`src/rtl/process_scheduler.sv`:
```
// Round-robin preemptive context-switch controller for NPROC process slots.
// Optional build macro SCHED_SWITCH_COUNT_EN adds a saturating dispatch counter output.
module process_scheduler #(
  parameter int NPROC     = 4,
  parameter int ADDR_W    = 32,
  parameter int QUANTUM_W = 16,
  localparam int ID_W     = $clog2(NPROC)
) (
  input  logic                 clk,
  input  logic                 rst_n,
  input  logic                 enable,
  input  logic [QUANTUM_W-1:0] quantum,
  input  logic                 retire,
  input  logic [ADDR_W-1:0]    cur_pc,
  input  logic                 proc_end,
  input  logic                 load_valid,
  input  logic [ID_W-1:0]      load_id,
  input  logic [ADDR_W-1:0]    load_pc,
  output logic                 switch_req,
  output logic [ADDR_W-1:0]    new_pc,
  output logic [ID_W-1:0]      cur_id,
  output logic                 running,
  output logic                 all_done,
  output logic [NPROC-1:0]     ready_mask
`ifdef SCHED_SWITCH_COUNT_EN
  ,
  output logic [15:0]          switch_count
`endif
);

  localparam logic [2:0] ST_IDLE     = 3'd0;
  localparam logic [2:0] ST_SELECT   = 3'd1;
  localparam logic [2:0] ST_DISPATCH = 3'd2;
  localparam logic [2:0] ST_RUN      = 3'd3;
  localparam logic [2:0] ST_SAVE     = 3'd4;
  localparam logic [2:0] ST_DONE     = 3'd5;

  logic [2:0]           state;
  logic [2:0]           next_state;
  logic [ADDR_W-1:0]    pc_table [NPROC];
  logic [QUANTUM_W-1:0] count;
  logic                 save_to_idle;
  logic [ID_W-1:0]      sel;
  logic                 found;
  logic                 expire;
  logic                 load_accept;
  logic [NPROC-1:0]     mask_next;

  // Rotating search starting just after cur_id; offset NPROC wraps back to cur_id itself.
  always_comb begin
    sel   = '0;
    found = 1'b0;
    for (int i = 1; i <= NPROC; i++) begin
      if (!found && ready_mask[cur_id + ID_W'(i)]) begin
        found = 1'b1;
        sel   = cur_id + ID_W'(i);
      end
    end
  end

  assign expire      = (quantum != '0) && retire && ((count + QUANTUM_W'(1)) == quantum);
  assign load_accept = load_valid &&
                       !((load_id == cur_id) && ((state == ST_RUN) || (state == ST_SAVE)));
  assign running     = (state == ST_RUN);
  assign all_done    = (state == ST_DONE);

  always_comb begin
    mask_next = ready_mask;
    if ((state == ST_RUN) && proc_end) mask_next[cur_id] = 1'b0;
    if (load_accept) mask_next[load_id] = 1'b1;
  end

  always_comb begin
    next_state = state;
    case (state)
      ST_IDLE:     if (enable && (ready_mask != '0)) next_state = ST_SELECT;
      ST_SELECT:   next_state = found ? ST_DISPATCH : ST_DONE;
      ST_DISPATCH: next_state = ST_RUN;
      ST_RUN: begin
        if (proc_end)     next_state = ST_SELECT;
        else if (!enable) next_state = ST_SAVE;
        else if (expire)  next_state = ST_SAVE;
      end
      ST_SAVE:     next_state = save_to_idle ? ST_IDLE : ST_SELECT;
      ST_DONE:     if (load_valid) next_state = enable ? ST_SELECT : ST_IDLE;
      default:     next_state = ST_IDLE;
    endcase
  end

  // Dispatch outputs are registered on entry so they are visible throughout the DISPATCH cycle.
  always_ff @(posedge clk or negedge rst_n) begin
    if (!rst_n) begin
      state        <= ST_IDLE;
      ready_mask   <= '0;
      for (int i = 0; i < NPROC; i++) pc_table[i] <= '0;
      cur_id       <= ID_W'(NPROC - 1);
      count        <= '0;
      switch_req   <= 1'b0;
      new_pc       <= '0;
      save_to_idle <= 1'b0;
    end else begin
      state      <= next_state;
      ready_mask <= mask_next;
      switch_req <= 1'b0;
      if (load_accept) pc_table[load_id] <= load_pc;
      if (state == ST_SAVE) pc_table[cur_id] <= cur_pc;
      case (state)
        ST_SELECT: begin
          if (found) begin
            switch_req <= 1'b1;
            new_pc     <= pc_table[sel];
            cur_id     <= sel;
            count      <= '0;
          end
        end
        ST_RUN: begin
          if (retire) count <= count + QUANTUM_W'(1);
          if (!proc_end) save_to_idle <= !enable;
        end
        default: ;
      endcase
    end
  end

`ifdef SCHED_SWITCH_COUNT_EN
  always_ff @(posedge clk or negedge rst_n) begin
    if (!rst_n) begin
      switch_count <= '0;
    end else if (load_valid && (state == ST_DONE)) begin
      switch_count <= '0;
    end else if ((state == ST_SELECT) && found && (switch_count != 16'hFFFF)) begin
      switch_count <= switch_count + 16'd1;
    end
  end
`endif

endmodule

```
`config.mk`:
```
export PLATFORM = ihp-sg13g2
export DESIGN_NAME = process_scheduler
export DESIGN_NICKNAME = d
export VERILOG_FILES = /design/src/rtl/process_scheduler.sv
export SDC_FILE = /design/constraint.sdc
export NUM_CORES = 1
export LEC_CHECK = 0
export BUFFER_PORTS_ARGS = -buffer_cell sg13g2_buf_1
export CORE_MARGIN = 35
export CORE_UTILIZATION = 25
export CTS_CLUSTER_SIZE = 6
export DETAILED_ROUTE_END_ITERATION = 10
export SLEW_MARGIN = 20
export SYNTH_ARGS = -nofsm -noshare
export SYNTH_HDL_FRONTEND = slang
export SYNTH_SLANG_ARGS = --single-unit
```
`constraint.sdc`:
```
create_clock -name clk -period 4 [get_ports clk]
set_input_delay 0.6 -clock clk [delete_from_list [all_inputs] [get_ports clk]]
set_output_delay 0.6 -clock clk [all_outputs]
set_load 0.02 [all_outputs]
```
==> results of run 1 <==
[synthesized netlist by cell type, types with 5 or more instances]
library cell,n
mux4_1,32
buf_1,22
nor3_1,9
nand4_1,7
xor2_1,6
nor2_1,19
inv_1,14
dfrbpq_1,187
a21o_1,5
nand3_1,16
o21ai_1,37
a21oi_1,21
a22oi_1,9
buf_4,9
xnor2_1,8
and2_1,5
buf_2,19
nand2b_1,5
nand2_1,31
nor4_1,6
buf_8,19
mux2_1,294
nand3b_1,9
[final cells by class]
| type | instances | area [sq um] |
|---|---|---|
| Inverter | 16 | 90.7 |
| Fill cell | 4768 | 52500 |
| Timing Repair Buffer | 225 | 1650 |
| Clock buffer | 49 | 1500 |
| Multi-Input combinational cell | 546 | 8740 |
| Sequential cell | 187 | 9160 |
| Clock inverter | 5 | 27.2 |
[power by group]
part	switching, mW	internal [mW]
registers	0.308	3.65
logic	1.14	1.58
clock network	0.623	1.19
total	2.07	6.42
[per-stage QoR]
step | area (sq um) | power [mW] | util [%] | hold slack [ps]
2_1_floorplan | 18900 | 6.04 | - | 307
3_3_place_gp | 19600 | 6.69 | 26.7 | 299
3_5_place_dp | 19600 | 6.73 | 26.7 | 307
4_1_cts | 21200 | 8.58 | 28.7 | 317
5_1_grt | 21200 | 8.89 | 28.7 | 326
6_report | 21200 | 8.49 | 28.7 | 313
[logic make-up (layout without fill, tap and decap cells)]
group                  count (synthesis)  in the layout
flip-flops                           187            187
multiplexers                         326            326
AO/OA/AOI/OAI                         75             75
XOR/XNOR                              14             14
AND/OR/NAND/NOR                      131            131
buffers and inverters                 85            295
[path summary, 6_finish.rpt]
check	start	slack, ps	endpoint
worst max-delay path	state[0]	1880	new_pc[18]
worst min-delay path	new_pc[26]	310	new_pc[26]
worst max register to register	state[0]	1880	new_pc[18]
worst min register to register	new_pc[26]	310	new_pc[26]
max in group asynchronous	rst_n	2360	count[12]
min in group asynchronous	rst_n	650	new_pc[24]
[routing by layer]
metal	up-vias	share of wire [%]	global-route usage, %
Metal1	3587	-	-
Metal3	101	44	7.47
Metal4	0	1.8	0
Metal2	3439	54	12.0
Metal5	-	0	0
[critical path: stages, from the launching register on]
cell,delay [ps]
dfrbpq_1,230
buf_1,140
nand2b_2,70
nor3_1,590
buf_1,300
buf_1,180
buf_1,280
mux2_1,220
[registers in the layout, summed over array words and instances, names as in the netlist]
name and count:
pc_table 128, new_pc 32, count 16, ready_mask 4
state 3, cur_id 2, save_to_idle 1, switch_req 1
==> results_dict.tcl, run 1 <==
set metrics [dict create \
    n_tap_cell 0 \
    syn_nets 906 \
    final_nets 1113 \
    place_ws_ps 1730 \
    htreeDepth 5 \
    grt_antenna_before_repair 0 \
    worst-setup-path-type "reg -> reg" \
    antennaDiodeCount 0 \
    vias 7127 \
    cts_hold_buf 0 \
    dr.pass1.iters 4 \
    cts_tree "built" \
    synth.area.top_cells "dfrbpq_1 48%, mux2_1 28%, mux4_1 6.5%, buf_8 2.4%, o21ai_1 1.8%" \
    synth-seq-cells 187 \
    metal3WireLength_mm 19.2 \
    critPathCaptureType "flop" \
    layout_commonest_cell "mux2_1" \
    initial_core_util_pct 25.6 \
    hold_path_class "reg -> reg" \
    routed_wl_mm 43.6 \
    cap_viol_max_count 0 \
    dp_hpwl_mm 33.6 \
    grt_pass1_vias 7694 \
    wire_per_inst_um 42.4 \
    min_period_ps 2120 \
    wl_metal2_mm 23.7 \
    hold_violations 0 \
    drive_gt1_share_pct 6.52 \
    timing.fmax_mhz 471 \
    tightest_slew_ps 736 \
    slew_headroom_pct 70.6 \
    finalSetupViolations 0 \
    grt_setup_unrepaired "no" \
    cts-resized-gates 0 \
    post_synth.cell_area_avg_sq_um 23.1 \
    drtIter0Drc 299 \
    die-area_sq_um 119000 \
    status "complete, but fails checks" \
    cp-start-kind "flop" \
    hold_depth 1 \
    synth_top_cell_by_area "dfrbpq_1" \
    synth_compound_area_share_pct 3.87 \
    power.leakage_nw 3430 \
    core_area_sq_um 73700 \
    layout_setup_ws_ps 1880 \
    syn_to_final_growth_pct 12.0 \
    cp.arrival_ps 2390 \
    grt_start_max_net_pins 17 \
    period_share_pct 53.1 \
    final-max-slew-violation-count 0 \
    ir_drop_mv 4.05 \
    place.gp.congestion 0.506 \
    tns_ps 0 \
    grt_pass1_wl_mm 62.7 \
    cts_sinks 187 \
    drc 0 \
    synthFlopType "dfrbpq_1" \
    die_h_um 345 \
    wl_metal4_um 777 \
    die_w_um 345 \
    synthMuxAreaShare_pct 34.7 \
    r2r_cells 7 \
    ys_warn_count 1 \
    fin_cells 1028 \
    pin_count 129 \
    violations "max-fanout violations" \
    critical_path_required_ps 4270 \
    viasPerCell 6.93 \
    cts_made_buffers 49 \
    ant_nets 0 \
    dp_cells 974 \
    synth_cell_types 35 \
    fin_skew_ps 7.04 \
    synthXorXnorAreaFrac_pct 1.08 \
    clk-insertion-delay-late_ps 390 \
    clk_pin_slew_ps 30 \
    synth_top_cell_area_share_pct 48.5 \
    globalRouteTotalUtil_pct 4.76 \
    synth_comb_area_leader "multiplexers" \
    final_cell_mix "294 x mux2_1, 216 x buf_1, 187 x dfrbpq_1, 37 x o21ai_1, 33 x buf_8" \
    syn_inst 818 \
    synth_area_sq_um 18900 \
    cts.path.max_buffers 3 \
    overflow 0 \
    rows 71 \
    ys_seq_area_share_pct 48.5 \
    cts_setup_buffers 0 \
    cts-root-buf "buf_8" \
    drv_fanout 1 \
    powerDensity_nw_per_um2 401 \
    worstPathMaxFanout 8 \
    io_buffer_count 128 \
    synth_simple_gate_area_share_pct 6.61 \
]
Power figures use the tool's default switching activity.
==> inputs of run 2 (changes only) <==
Clock period 4 ns to 2.05 ns, I/O delays scaled along.
==> run 2 against run 1 <==
  * The run still ends with max-fanout violations unresolved
  * Wire length rose by 0.83%
  * Worst hold slack got worse by 160 ps
  * Setup slack got worse by 1600 ps
  * Largest power group unchanged
==> results_dict.tcl, run 2 (synthesis results as in run 1) <==
set metrics [dict create \
    min_period_ps 1770 \
    grt_setup_unrepaired "no" \
    cts_sinks 187 \
    cts_made_buffers 49 \
    cts_setup_buffers 0 \
    place.gp.congestion 0.508 \
    hp-start "cur_pc[16]" \
    die-area_sq_um 119000 \
    core_area_sq_um 73700 \
    hold_depth 2 \
    cts_tree "built" \
    pin_count 129 \
    critPathCaptureType "flop" \
    hold_end "pc_table[48]" \
    clk-insertion-delay-late_ps 390 \
    cts-resized-gates 0 \
    grt_antenna_before_repair 0 \
    htreeDepth 5 \
    cp-start-kind "flop" \
    drc 0 \
    antennaDiodeCount 0 \
    cts.path.max_buffers 3 \
    grt_start_max_net_pins 17 \
    rows 71 \
    final-max-slew-violation-count 0 \
    hold_path_class "in -> reg" \
    top_regs "pc_table x128, new_pc x32, count x16" \
    fin_cells 1055 \
    rr_startpoint "state[2]" \
    finalSetupViolations 0 \
    cts-root-buf "buf_8" \
    fin_skew_ps 5.30 \
    io_buffer_count 128 \
    period_share_pct 86.2 \
    rr_endpoint "pc_table[82]" \
    ir_drop_mv 7.28 \
    drv_fanout 1 \
    tns_ps 0 \
    globalRouteTotalUtil_pct 4.84 \
    cts_hold_buf 0 \
    ant_nets 0 \
    overflow 0 \
    timing.fmax_mhz 566 \
    fillers 4792 \
    largest_reg_flops 128 \
    dr.pass1.iters 4 \
    worst-setup-path-type "reg -> reg" \
    viasPerCell 6.80 \
    dp_hpwl_mm 34.3 \
    syn_to_final_growth_pct 13.7 \
    n_tap_cell 0 \
    layout_commonest_cell "mux2_1" \
    slew_headroom_pct 81.3 \
    r2r_cells 9 \
    worstPathMaxFanout 8 \
    critical_path_required_ps 2320 \
    initial_core_util_pct 25.6 \
    grt_pass1_wl_mm 63.5 \
    cap_viol_max_count 0 \
    status "complete, but fails checks" \
    die_h_um 345 \
    grt_pass1_vias 7843 \
    regMostFlops "pc_table" \
    violations "max-fanout violations" \
    reg2reg_slack_ps 280 \
    critical_path.startpoint "state[2]" \
    wire_per_inst_um 41.7 \
    dp_cells 1001 \
    final_nets 1140 \
    routed_wl_mm 44.0 \
    tightest_slew_ps 468 \
    drive_gt1_share_pct 8.44 \
    vias 7172 \
    hold_violations 0 \
    clk_pin_slew_ps 30 \
    cp.arrival_ps 2030 \
    final_cell_mix "294 x mux2_1, 221 x buf_1, 187 x dfrbpq_1, 37 x o21ai_1, 37 x buf_8" \
    power.leakage_nw 3410 \
    die_w_um 345 \
    drtIter0Drc 268 \
    powerDensity_nw_per_um2 773 \
]
run 2: worst max-delay path by stage:
stage,to,slack [ps],cells after the start
2_1_floorplan,new_pc[10],690,7
3_3_place_gp,pc_table[12],320,9
3_5_place_dp,pc_table[10],270,9
4_1_cts,pc_table[12],270,9
5_1_grt,pc_table[14],140,9
6_report,pc_table[82],280,9
run 2: area by class of cell:
class | instances | area, sq um | area share, %
flip-flops and latches | 187 | 9160 | 42.6
clock buffers | 49 | 1500 | 7.00
clock inverters | 5 | 27.2 | 0.127
multi-input cells | 546 | 8740 | 40.7
repair buffers | 252 | 1970 | 9.17
inverters | 16 | 90.7 | 0.422
run 2: worst max-delay path, cell delays in order (launching register included):
cell and delay [ps]:
dfrbpq_1 230, nand2b_2 130, or2_1 140, inv_2 80
or2_1 140, a21oi_1 160, buf_2 230, buf_1 220
mux2_1 210, mux2_1 120
run 2: where the power goes:
| part | switching (mW) | total [mW] | internal, mW |
|---|---|---|---|
| sequential | 0.598 | 7.72 | 7.12 |
| combinational | 2.23 | 5.37 | 3.14 |
| clock | 1.18 | 3.51 | 2.33 |
| total | 4.01 | 16.6 | 12.6 |
run 2: per-layer routing:
layer | global-route usage [%] | wire length, um | up-vias
Metal1 | - | - | 3658
Metal4 | 0 | 530 | 0
Metal5 | 0 | 0 | -
Metal3 | 7.96 | 19700 | 89
Metal2 | 11.8 | 23700 | 3425
run 2: per-stage QoR:
step | util, % | hold WS [ps] | setup slack (ps) | area (sq um) | total power [mW]
2_1_floorplan | - | 307 | 693 | 18900 | 11.8
4_1_cts | 29.2 | 104 | 269 | 21500 | 16.8
3_5_place_dp | 27.1 | 309 | 272 | 20000 | 13.2
5_1_grt | 29.2 | 96.3 | 138 | 21500 | 17.4
6_report | 29.2 | 153 | 282 | 21500 | 16.6
3_3_place_gp | 27.1 | 307 | 317 | 20000 | 13.1
==> inputs of run 3 (changes only) <==
Settings changed: CTS_CLUSTER_DIAMETER from default to 80, PLACE_DENSITY from default to 0.44.
==> run 3 against run 2 <==
  * The run still ends with max-fanout violations unresolved
  * Clock-buffer cell count unchanged
  * Sequential share of layout area up 0.13 points
  * Setup slack gained 13 ps
  * Utilization shrank 0.091 points
  * Worst hold slack improved by 12 ps
  * Die area unchanged
  * Total power decreased by 0.17%
  * Clock power barely moved
  * Critical path type unchanged
  * Highest routed layer unchanged
==> results_dict.tcl, run 3 (synthesis results as in run 1) <==
set metrics [dict create \
    status "complete, but fails checks" \
    violations "max-fanout violations" \
    die_w_um 345 \
    hold_depth 2 \
    fillers 4823 \
    cts_tree "built" \
    routed_wl_mm 46.2 \
    cts.path.max_buffers 3 \
    tns_ps 0 \
    cp.arrival_ps 1980 \
    comb_power_share_pct 32.1 \
    io_buffer_count 128 \
    cts_setup_buffers 0 \
    cts_sinks 187 \
    final-max-slew-violation-count 0 \
    grt_start_max_net_pins 17 \
    hold_violations 0 \
    pwr-share-clk_pct 21.3 \
    wire_per_inst_um 44.0 \
    dr.pass1.iters 4 \
    critical_path_required_ps 2270 \
    syn_to_final_growth_pct 13.4 \
    min_period_ps 1750 \
    hold_path_class "in -> reg" \
    r2r_cells 7 \
    layout_commonest_cell "mux2_1" \
    drtIter0Drc 176 \
    switchingPower_mw 4.01 \
    final_cell_mix "294 x mux2_1, 212 x buf_1, 187 x dfrbpq_1, 37 x o21ai_1, 33 x buf_8" \
    multi_input_area_sq_um 8740 \
    clk-insertion-delay-late_ps 380 \
    cap_viol_max_count 0 \
    tightest_slew_ps 407 \
    htreeDepth 5 \
    powerDensity_nw_per_um2 774 \
    die_h_um 345 \
    finalSetupViolations 0 \
    ant_nets 0 \
    cts-resized-gates 0 \
    power.leakage_nw 3400 \
    worstPathMaxFanout 8 \
    final_nets 1136 \
    largest_reg_flops 128 \
    dp_cells 997 \
    regArea_sq_um 9160 \
    antennaDiodeCount 0 \
    swShare_pct 24.2 \
    drive_gt1_share_pct 8.94 \
    critPathCaptureType "flop" \
    slew_headroom_pct 83.8 \
    fin_cells 1051 \
    core_area_sq_um 73700 \
    cp-start-kind "flop" \
    fin_area_sq_um 21400 \
    period_share_pct 85.6 \
    regMostFlops "pc_table" \
    worst-setup-path-type "reg -> reg" \
    grt_pass1_wl_mm 66.6 \
    drc 0 \
    fin_skew_ps 5.21 \
    n_tap_cell 0 \
    top_regs "pc_table x128, new_pc x32, count x16" \
    globalRouteTotalUtil_pct 5.08 \
    rows 71 \
    clk_pin_slew_ps 30 \
    drv_fanout 1 \
    die-area_sq_um 119000 \
    pin_count 129 \
    cts_hold_buf 0 \
    place.gp.congestion 0.498 \
    pwr-share-seq_pct 46.6 \
    total_power_mw 16.6 \
    grt_antenna_before_repair 0 \
    overflow 0 \
    intPower_mw 12.6 \
    cts_made_buffers 49 \
    timing.fmax_mhz 570 \
    initial_core_util_pct 25.6 \
    vias 7084 \
    dp_hpwl_mm 35.5 \
    fin_util_pct 29.1 \
    grt_pass1_vias 7938 \
    grt_setup_unrepaired "no" \
    viasPerCell 6.74 \
    placed_cell_area_sq_um 19900 \
    ir_drop_mv 8.71 \
    cts-root-buf "buf_8" \
]
==> run 3: cell count changes in the layout (fill, tap and decap cells not counted) <==
cell | previous run | this run
buf_1 | 221 | 212
buf_8 | 37 | 33
buf_2 | 22 | 29
buf_4 | 5 | 7
==> run 3: cell type report <==
cell class / instances / area share, %
sequential: 187 / 42.8
timing repair buffer: 248 / 8.88
inverter: 16 / 0.423
multi-input combinational: 546 / 40.8
clock buffer: 49 / 7.02
clock inverter: 5 / 0.127
==> run 3: path summary, 6_finish.rpt <==
path                       startpoint            end  slack [ps]
max                          count[0]       state[0]         300
min                        cur_pc[21]  pc_table[117]         170
max reg2reg                  count[0]       state[0]         300
min reg2reg                 cur_id[1]      cur_id[1]         310
max in group asynchronous       rst_n  pc_table[102]        1170
min in group asynchronous       rst_n      new_pc[1]         260
==> run 3: per-layer routing <==
layer | GRT usage (%) | vias up | wire (um)
Metal5 | 0 | - | 0
Metal4 | 0 | 0 | 110
Metal3 | 8.48 | 34 | 21300
Metal2 | 12.2 | 3401 | 24800
Metal1 | - | 3649 | -
==> run 3: power groups by stage <==
| stage | Combinational (mW) | Clock, mW | Sequential, mW |
|---|---|---|---|
| after floorplan | 4.07 | 0 | 7.72 |
| after global placement | 5.40 | 0 | 7.81 |
| after detailed placement | 5.41 | 0 | 7.79 |
| after CTS | 5.44 | 3.60 | 7.76 |
| after global routing | 5.78 | 3.75 | 7.87 |
| final | 5.31 | 3.53 | 7.73 |
==> run 3: metrics by stage <==
step / hold WS (ps) / setup slack (ps)
after global routing: 125 / 77.7
after global placement: 295 / 292
after CTS: 120 / 266
final: 165 / 295
after detailed placement: 306 / 270
after floorplan: 307 / 693
==> run 3: worst max-delay path: stages (launching register included) <==
cell      delay, ps
dfrbpq_1        240
nand3_1         240
buf_1           180
nor3_2          240
or3_1           170
nand4_1         200
and4_1          160
a221oi_1        170
